**src/rtl/aap_pkg.sv**
```systemverilog
// Shared definitions for the 16-bit pipelined processor: redirect encodings,
// default widths and the fetch-stage state type.
package aap_pkg;

  localparam int PC_W    = 20;
  localparam int INSTR_W = 16;

  localparam logic [2:0] JUMP_NONE = 3'd0;
  localparam logic [2:0] JUMP_REL  = 3'd1;
  localparam logic [2:0] JUMP_ABS  = 3'd2;

  typedef enum logic {
    ST_RUN  = 1'b0,
    ST_DROP = 1'b1
  } fetch_state_e;

endpackage

```
**src/rtl/fetch_fifo.sv**
```systemverilog
// Small prefetch FIFO holding {instruction, pc} entries between fetch and decode.
// Synchronous clear empties it in one cycle; DEPTH must be a power of two.
module fetch_fifo #(
  parameter int DEPTH = 2,
  parameter int WIDTH = 36
) (
  input  logic                     clock,
  input  logic                     reset,
  input  logic                     clear,
  input  logic                     push,
  input  logic [WIDTH-1:0]         push_data,
  input  logic                     pop,
  output logic [$clog2(DEPTH):0]   count,
  output logic                     head_valid,
  output logic [WIDTH-1:0]         head_data
);

  localparam int PTR_W = $clog2(DEPTH);
  localparam int CNT_W = PTR_W + 1;

  logic [PTR_W-1:0] wr_ptr_q, wr_ptr_d;
  logic [PTR_W-1:0] rd_ptr_q, rd_ptr_d;
  logic [CNT_W-1:0] count_q, count_d;
  logic [WIDTH-1:0] mem_q [DEPTH];

  always_comb begin
    wr_ptr_d = wr_ptr_q;
    rd_ptr_d = rd_ptr_q;
    count_d  = count_q;
    if (clear) begin
      wr_ptr_d = '0;
      rd_ptr_d = '0;
      count_d  = '0;
    end else begin
      // Pointers wrap naturally because DEPTH is a power of two.
      wr_ptr_d = wr_ptr_q + PTR_W'(push);
      rd_ptr_d = rd_ptr_q + PTR_W'(pop);
      count_d  = count_q + CNT_W'(push) - CNT_W'(pop);
    end
  end

  always_ff @(posedge clock) begin
    if (reset) begin
      wr_ptr_q <= '0;
      rd_ptr_q <= '0;
      count_q  <= '0;
    end else begin
      wr_ptr_q <= wr_ptr_d;
      rd_ptr_q <= rd_ptr_d;
      count_q  <= count_d;
    end
  end

  always_ff @(posedge clock) begin
    if (push && !clear) begin
      mem_q[wr_ptr_q] <= push_data;
    end
  end

  assign count      = count_q;
  assign head_valid = (count_q != '0);
  assign head_data  = mem_q[rd_ptr_q];

endmodule

```
**src/rtl/fetch_unit.sv**
```systemverilog
// Instruction fetch stage: single-outstanding request/ack memory port, redirect
// handling with stale-response dropping, and a prefetch FIFO in front of decode.
module fetch_unit
  import aap_pkg::*;
#(
  parameter int PC_WIDTH    = PC_W,
  parameter int INSTR_WIDTH = INSTR_W,
  parameter int BUF_DEPTH   = 2
) (
  input  logic                   clock,
  input  logic                   reset,
  input  logic [2:0]             pcjumpenable,
  input  logic [8:0]             pcchange,
  input  logic [PC_WIDTH-1:0]    pclocation,
  output logic [PC_WIDTH-1:0]    previous_programcounter,
  output logic                   imem_req,
  output logic [PC_WIDTH-1:0]    imem_addr,
  input  logic                   imem_ack,
  input  logic [INSTR_WIDTH-1:0] imem_data,
  output logic                   instr_valid,
  output logic [INSTR_WIDTH-1:0] instr_out,
  output logic [PC_WIDTH-1:0]    instr_pc,
  input  logic                   decode_ready
);

  localparam int CNT_W   = $clog2(BUF_DEPTH) + 1;
  localparam int ENTRY_W = INSTR_WIDTH + PC_WIDTH;

  fetch_state_e        state_q, state_d;
  logic [PC_WIDTH-1:0] fetch_pc_q, fetch_pc_d;
  logic [PC_WIDTH-1:0] issue_pc_q, issue_pc_d;
  logic                req_q, req_d;
  logic [PC_WIDTH-1:0] addr_q, addr_d;

  logic                redirect, ack, push, pop, room;
  logic [PC_WIDTH-1:0] target;
  logic [CNT_W-1:0]    fifo_count, count_next;
  logic                head_valid;
  logic [ENTRY_W-1:0]  head_data;
  logic [PC_WIDTH-1:0] head_pc;

  assign head_pc = head_data[PC_WIDTH-1:0];

  always_comb begin
    redirect   = (pcjumpenable == JUMP_REL) || (pcjumpenable == JUMP_ABS);
    target     = (pcjumpenable == JUMP_REL)
                 ? issue_pc_q + {{(PC_WIDTH-9){pcchange[8]}}, pcchange}
                 : pclocation;
    ack        = req_q && imem_ack;
    push       = ack && (state_q == ST_RUN) && !redirect;
    pop        = head_valid && decode_ready && !redirect;
    count_next = redirect ? '0 : fifo_count + CNT_W'(push) - CNT_W'(pop);
    // A new request reserves the slot its data will land in.
    room       = (count_next < CNT_W'(BUF_DEPTH));

    state_d    = state_q;
    fetch_pc_d = fetch_pc_q;
    req_d      = req_q;
    addr_d     = addr_q;
    issue_pc_d = pop ? head_pc : issue_pc_q;

    if (redirect) begin
      fetch_pc_d = target;
      if (req_q && !imem_ack) begin
        state_d = ST_DROP;
      end else begin
        state_d = ST_RUN;
        req_d   = 1'b1;
        addr_d  = target;
      end
    end else if (state_q == ST_DROP) begin
      if (ack) begin
        state_d = ST_RUN;
        req_d   = room;
        addr_d  = fetch_pc_q;
      end
    end else if (!req_q || ack) begin
      fetch_pc_d = fetch_pc_q + PC_WIDTH'(push);
      req_d      = room;
      addr_d     = fetch_pc_d;
    end
  end

  always_ff @(posedge clock) begin
    if (reset) begin
      state_q    <= ST_RUN;
      fetch_pc_q <= '0;
      issue_pc_q <= '0;
      req_q      <= 1'b0;
      addr_q     <= '0;
    end else begin
      state_q    <= state_d;
      fetch_pc_q <= fetch_pc_d;
      issue_pc_q <= issue_pc_d;
      req_q      <= req_d;
      addr_q     <= addr_d;
    end
  end

  fetch_fifo #(
    .DEPTH (BUF_DEPTH),
    .WIDTH (ENTRY_W)
  ) u_fifo (
    .clock      (clock),
    .reset      (reset),
    .clear      (redirect),
    .push       (push),
    .push_data  ({imem_data, fetch_pc_q}),
    .pop        (pop),
    .count      (fifo_count),
    .head_valid (head_valid),
    .head_data  (head_data)
  );

  assign imem_req                = req_q;
  assign imem_addr               = addr_q;
  assign instr_valid             = head_valid;
  assign instr_out               = head_valid ? head_data[ENTRY_W-1:PC_WIDTH] : '0;
  assign instr_pc                = head_valid ? head_pc : '0;
  assign previous_programcounter = issue_pc_q + PC_WIDTH'(1);

endmodule

```
**config.mk**
```make
export PLATFORM = ihp-sg13g2
export DESIGN_NAME = fetch_unit
export DESIGN_NICKNAME = d
export VERILOG_FILES = /design/src/rtl/aap_pkg.sv /design/src/rtl/fetch_fifo.sv /design/src/rtl/fetch_unit.sv
export SDC_FILE = /design/constraint.sdc
export NUM_CORES = 1
export LEC_CHECK = 0
export ABC_AREA = 1
export BUFFER_PORTS_ARGS = -buffer_cell sg13g2_buf_2
export CORE_UTILIZATION = 53
export CTS_BUF_LIST = sg13g2_buf_2 sg13g2_buf_4 sg13g2_buf_8
export DETAILED_ROUTE_END_ITERATION = 10
export HOLD_SLACK_MARGIN = 0.15
export PLACE_DENSITY = 0.83
export SYNTH_ARGS = -nofsm -noshare
export SYNTH_HDL_FRONTEND = slang
export SYNTH_SLANG_ARGS = --single-unit
```
**constraint.sdc**
```tcl
create_clock -name clock -period 2.5 [get_ports clock]
set_clock_uncertainty 0.1 [all_clocks]
set_input_delay 0.5 -clock clock [delete_from_list [all_inputs] [get_ports clock]]
set_output_delay 0.5 -clock clock [all_outputs]
set_load 0.05 [all_outputs]
```
== Word-level counts from Yosys, hierarchy flattened ==
Memory sizes are Yosys's and may differ from the RTL's. A register that Yosys moved wholly into a read port is not among the register bits.
Index checks and enable logic that the tools add are counted.

* Memories: 1
* RAM bits: 72
* Bits in registers: 66

{| class="wikitable"
|+ Memory list
! memory !! words !! width !! rd ports !! clocked after Yosys merged registers in !! write ports !! line !! text
|-
| u_fifo.mem_q || 2 || 36 || 1 || 1 || 1 || fetch_fifo.sv:24 || <nowiki>logic [WIDTH-1:0] mem_q [DEPTH];</nowiki>
|}

* Equality and inequality tests: 5
* Multiplexer cells: 23
* Reduce and logical (&&, ||, !) cells: 18
* Add/sub/neg operators: 7
* Magnitude comparators: 1
* Bitwise operators: 1

{| class="wikitable"
|+ Operators with widths
! cell !! number
|-
| 2-to-1 mux 20 bit || 9
|-
| adder 20 x 1 -> 20 bit || 1
|-
| adder 20 x 1 -> 20 bit (second input constant) || 1
|-
| adder 20 bit || 1
|-
| 2-to-1 mux 16 bit || 1
|-
| 2-to-1 mux 1 bit || 12
|-
| logical AND 1 bit || 7
|-
| nonzero test 2 bit || 2
|-
| == test 3 x 1 -> 1 bit (second input constant) || 1
|-
| == test 3 x 2 -> 1 bit (second input constant) || 1
|-
| logical NOT 1 bit || 3
|-
| != test 3 x 1 -> 1 bit (second input constant) || 1
|-
| AND reduction 3 bit || 1
|-
| nonzero test 3 bit || 1
|-
| adder 1 bit || 2
|-
| adder 2 x 1 -> 2 bit || 1
|-
| logical OR 1 bit || 2
|-
| less-than comparator 2 bit (second input constant) || 1
|-
| 2-to-1 mux 2 bit || 1
|-
| != test 2 x 1 -> 1 bit (second input constant) || 1
|-
| != test 2 bit (second input constant) || 1
|-
| AND reduction 2 bit || 1
|-
| OR reduction 2 bit || 1
|-
| subtractor 2 x 1 -> 2 bit || 1
|-
| inverter 1 bit || 1
|}

== Longest topological paths before layout ==
* Depth in word-level cells: 11
* Gate-level depth with buffers: 23
* Depth with buffers taken out: 22

== Cells and area by module ==
Synthesis repeated with hierarchy kept, for this count alone.

* Cells, all modules: 966
* Area, all modules: 14317.3 um2

{| class="wikitable"
|+ Modules (own cells, without submodules)
! module !! cells each !! instances !! area each (um2)
|-
| fetch_unit || 624 || 1 || 7760.0
|-
| fetch_fifo || 342 || 1 || 6557.2
|}

== Worst setup path after synthesis ==
OpenSTA, ideal clock, no wires.

* Path type: flip-flop to output port
* Start point: reg issue_pc_q[0]
* End point: out previous_programcounter[19]
* Slack: -0.265 ns
* Data arrival time: 2.165 ns
* Stages on the path, launching flop included: 17
* Cells stage by stage: dfrbpq_1 > buf_2 > nand2_1 > nor2b_1 > and2_1 > nand2_1 > nor3_1 > nand2_1 > nor2b_1 > nand2_1 > nor3_1 > nand2_1 > nor2b_1 > nand2_1 > nor3_1 > nand3_1 > xnor2_1

* Cells in the longest elaborated chain, start to end: 1

{| class="wikitable"
|+ Ends and longest elaborated chain
! item !! line !! text
|-
| from (decl) || fetch_unit.sv:31 || <nowiki>logic [PC_WIDTH-1:0] issue_pc_q, issue_pc_d;</nowiki>
|-
| from (signal assigned) || fetch_unit.sv:94 || <nowiki>issue_pc_q <= issue_pc_d;</nowiki>
|-
| adder 20 x 1 -> 20 bit || fetch_unit.sv:120 || <nowiki>assign previous_programcounter = issue_pc_q + PC_WIDTH'(1);</nowiki>
|-
| to (decl) || fetch_unit.sv:15 || <nowiki>output logic [PC_WIDTH-1:0] previous_programcounter,</nowiki>
|}

No other way between the ends.

== Final worst setup path ==
Same ends and word-level chain as after synthesis.

==> flow_summary.toml <==
[logic_synthesis]
synth_cells = 970
synth_largest_area_cell = "dfrbpq_1"
syn_area_um2 = 13700
netlist.area_leader.share = 0.493
synthTopCellsByArea = "dfrbpq_1, o21ai_1, nand2_1, a21oi_1, nor2_1"
ys_seq_area_frac = 0.493
avgSynthCellArea_um2 = 14.1
ys_ff_latch = 138
yosysWarnings = 1
synth_cell_type_count = 28

[sta]
setup_violations = 5
fin_crit_sh = 1.07
worst_pin_slew_ns = 0.320
rsz0062_at_grt = "yes"
drv_slew = 0
setup_ws_ns = -0.166
slew_headroom = 0.873
period_needed_ns = 2.67
hold_viol = 0
fmaxAchievable_mhz = 375
drv_fanout = 1

[pwr]
p_leak_nw = 595
pwr-share-comb = 0.115
cellInternalPower_mw = 5.21
switching_share = 0.201
power.switching_mw = 1.31
pwr-share-clk = 0.332
seqPwrFrac = 0.553
ir_drop_v = 0.00688
power_density_nw_per_um2 = 368

[floorplanning]
dieArea_um2 = 38400
dieHeight_um = 196
core_area_um2 = 25500
die_w_um = 196
nWellTaps = 0
start_util = 0.539
ios = 130
rows = 42

[clocking]
htree_num_levels = 5
postCtsHoldBufs = 0
cts_buffers = 49
cts-root-buf = "buf_8"
cts_buffer_depth = 3
clk_latency_ns = 0.30
clk_pin_slew_worst_paths_ns = 0.03
cts_tree = "done"
clock-sinks = 138

[worst_setup_path]
crit_path_end_kind = "output pin"
cp_max_fo = 2
crit_arrival_ns = 2.07
critPathKind = "reg -> out"
r2r-start = "issue_pc_q[0]"
required_ns = 1.90
crit_start = "issue_pc_q[0]"
critical_path.startpoint_type = "flip-flop"

[status]
violations = "max-fanout violations, negative setup slack"
status = "finished, violations left"

[cells_and_area]
final_nets = 1403
finish.utilization = 0.697
final-seq-area_um2 = 6760
n_fill_cell = 1233
insertedDiodeCount = 0
multi_input_area_um2 = 6010
instances_no_fill = 1359
area_delta_synth_final_pct = 29.2
layout-drive-gt1-share = 0.165

[drt]
antenna_left = 0
drt_wl_total_mm = 29.0
drc = 0
viasPerCell = 5.35
firstDrtPassIters = 5
drt_iter0_markers = 385
dr_total_vias = 7267
wl_per_cell_um = 21.4

[global_route]
antenna_found_initial = 0
grt_pass1_wl_mm = 45.9
track_usage = 0.102
overflow = 0
grt_pass1_vias = 7252
grt_max_degree = 17

[worst_hold_path]
min_path_type = "reg -> reg"
min-delay-start = "u_fifo.mem_q[0][4]"

[job]
cap_violations = 0

[placement]
dp.cells = 1274
place.detailed.hpwl_mm = 22.5
io_buffers = 129
gp_congestion = 0.533
[placed cells by master, fill, tap and decap left out, types with 2 or more instances in the layout]
| master | n |
|---|---|
| nor2_2 | 4 |
| xor2_1 | 16 |
| nor2b_2 | 3 |
| dfrbpq_1 | 137 |
| a21oi_1 | 84 |
| nor3_2 | 8 |
| inv_1 | 114 |
| a22oi_1 | 7 |
| buf_1 | 106 |
| xnor2_1 | 21 |
| o21ai_1 | 126 |
| nor2_1 | 103 |
| nand2b_1 | 32 |
| nand4_1 | 5 |
| tiehi | 138 |
| nand2_1 | 141 |
| nor2b_1 | 32 |
| buf_4 | 5 |
| nor3_1 | 26 |
| nand3_1 | 28 |
| buf_8 | 54 |
| mux2_1 | 2 |
| nand2_2 | 13 |
| buf_2 | 134 |
| and2_1 | 6 |
| a21o_1 | 8 |
[per-layer routing]
| layer | GRT usage | vias to the layer above | routed length, µm |
|---|---|---|---|
| Metal5 | 0 | - | 13 |
| Metal4 | 0.00405 | 2 | 1160 |
| Metal3 | 0.162 | 198 | 12700 |
| Metal2 | 0.252 | 3196 | 15200 |
| Metal1 | - | 3871 | - |
[power by group through the flow]
stage | registers, mW | clock network [mW] | logic [mW]
5_1_grt | 3.63 | 2.29 | 0.836
6_report | 3.61 | 2.16 | 0.752
3_3_place_gp | 3.62 | 0 | 0.707
3_5_place_dp | 3.63 | 0 | 0.727
2_1_floorplan | 3.63 | 0 | 0.494
4_1_cts | 3.61 | 2.18 | 0.746
[logic make-up after synthesis]
group / share of synthesized area
AND/OR/NAND/NOR: 0.239
AO/OA/AOI/OAI: 0.153
buffers and inverters: 0.0732
flip-flops: 0.493
XOR/XNOR: 0.0391
multiplexers: 0.00264
other: 0.000529
[final cells by class]
class                      count  share of cell area
inverter                     105              0.0323
timing repair buffer         250               0.123
multi-input combinational    669               0.339
sequential                   138               0.381
clock inverter                10             0.00307
tie                          138              0.0565
clock buffer                  49              0.0652
[worst max-delay path, stage by stage, from the launching register on]
cell	delay, ns
dfrbpq_2	0.19
nand2_2	0.06
nor2b_2	0.07
and2_2	0.13
nand2_2	0.06
nor3_2	0.11
buf_2	0.11
nand2_2	0.07
nor2b_2	0.08
nand2_2	0.07
nor3_2	0.11
nand2_2	0.08
nor2b_2	0.07
nand2_2	0.07
nor3_2	0.10
nand3_1	0.14
xnor2_1	0.15
buf_8	0.11
[sequential cells by signal, summed over array words and instances (netlist names)]
signal,cells
state_q,1
u_fifo.rd_ptr_q,1
u_fifo.wr_ptr_q,1
issue_pc_q,20
u_fifo.count,2
imem_addr,20
u_fifo.mem_q,72
imem_req,1
fetch_pc_q,20
[synthesized netlist by cell type (all sizes together)]
library cell	count
a22oi	7
and3	1
mux2	2
a221oi	1
o21ai	126
a21oi	84
xor2	16
tiehi	1
and2	7
nor2	107
nand3b	1
inv	105
nand3	28
nand2	154
buf	57
nand4	5
nor2b	35
xnor2	21
nor3	34
dfrbpq	138
nand2b	32
a21o	8
[path summary, 6_finish.rpt]
kind | to | slack (ns) | cells past startpoint
worst max register to register | imem_addr[18] | 0.05 | 23
worst min register to register | u_fifo.mem_q[0][4] | 0.19 | 2
worst max-delay path | previous_programcounter[19] | -0.17 | 17
worst min-delay path | u_fifo.mem_q[0][4] | 0.19 | 2
[metrics by stage]
stage	setup slack (ns)	instance area [µm²]	TNS, ns	power [mW]	hold slack [ns]
floorplan	-0.000683	14800	-0.000683	4.12	0.166
CTS	-0.138	17700	-0.565	6.53	0.188
global route	-0.284	17700	-1.92	6.76	0.202
detailed placement	-0.0553	16200	-0.101	4.35	0.181
global placement	0.0236	16200	0	4.32	0.176
finish	-0.166	17700	-0.510	6.52	0.187
[what timing repair did]
action / in CTS / in global routing
pin swaps: 6 / 7
setup buffers: 27 / 8
resized for setup: 16 / 9
setup endpoints to repair: 6 / 13
(Power assumes the default switching activity.)
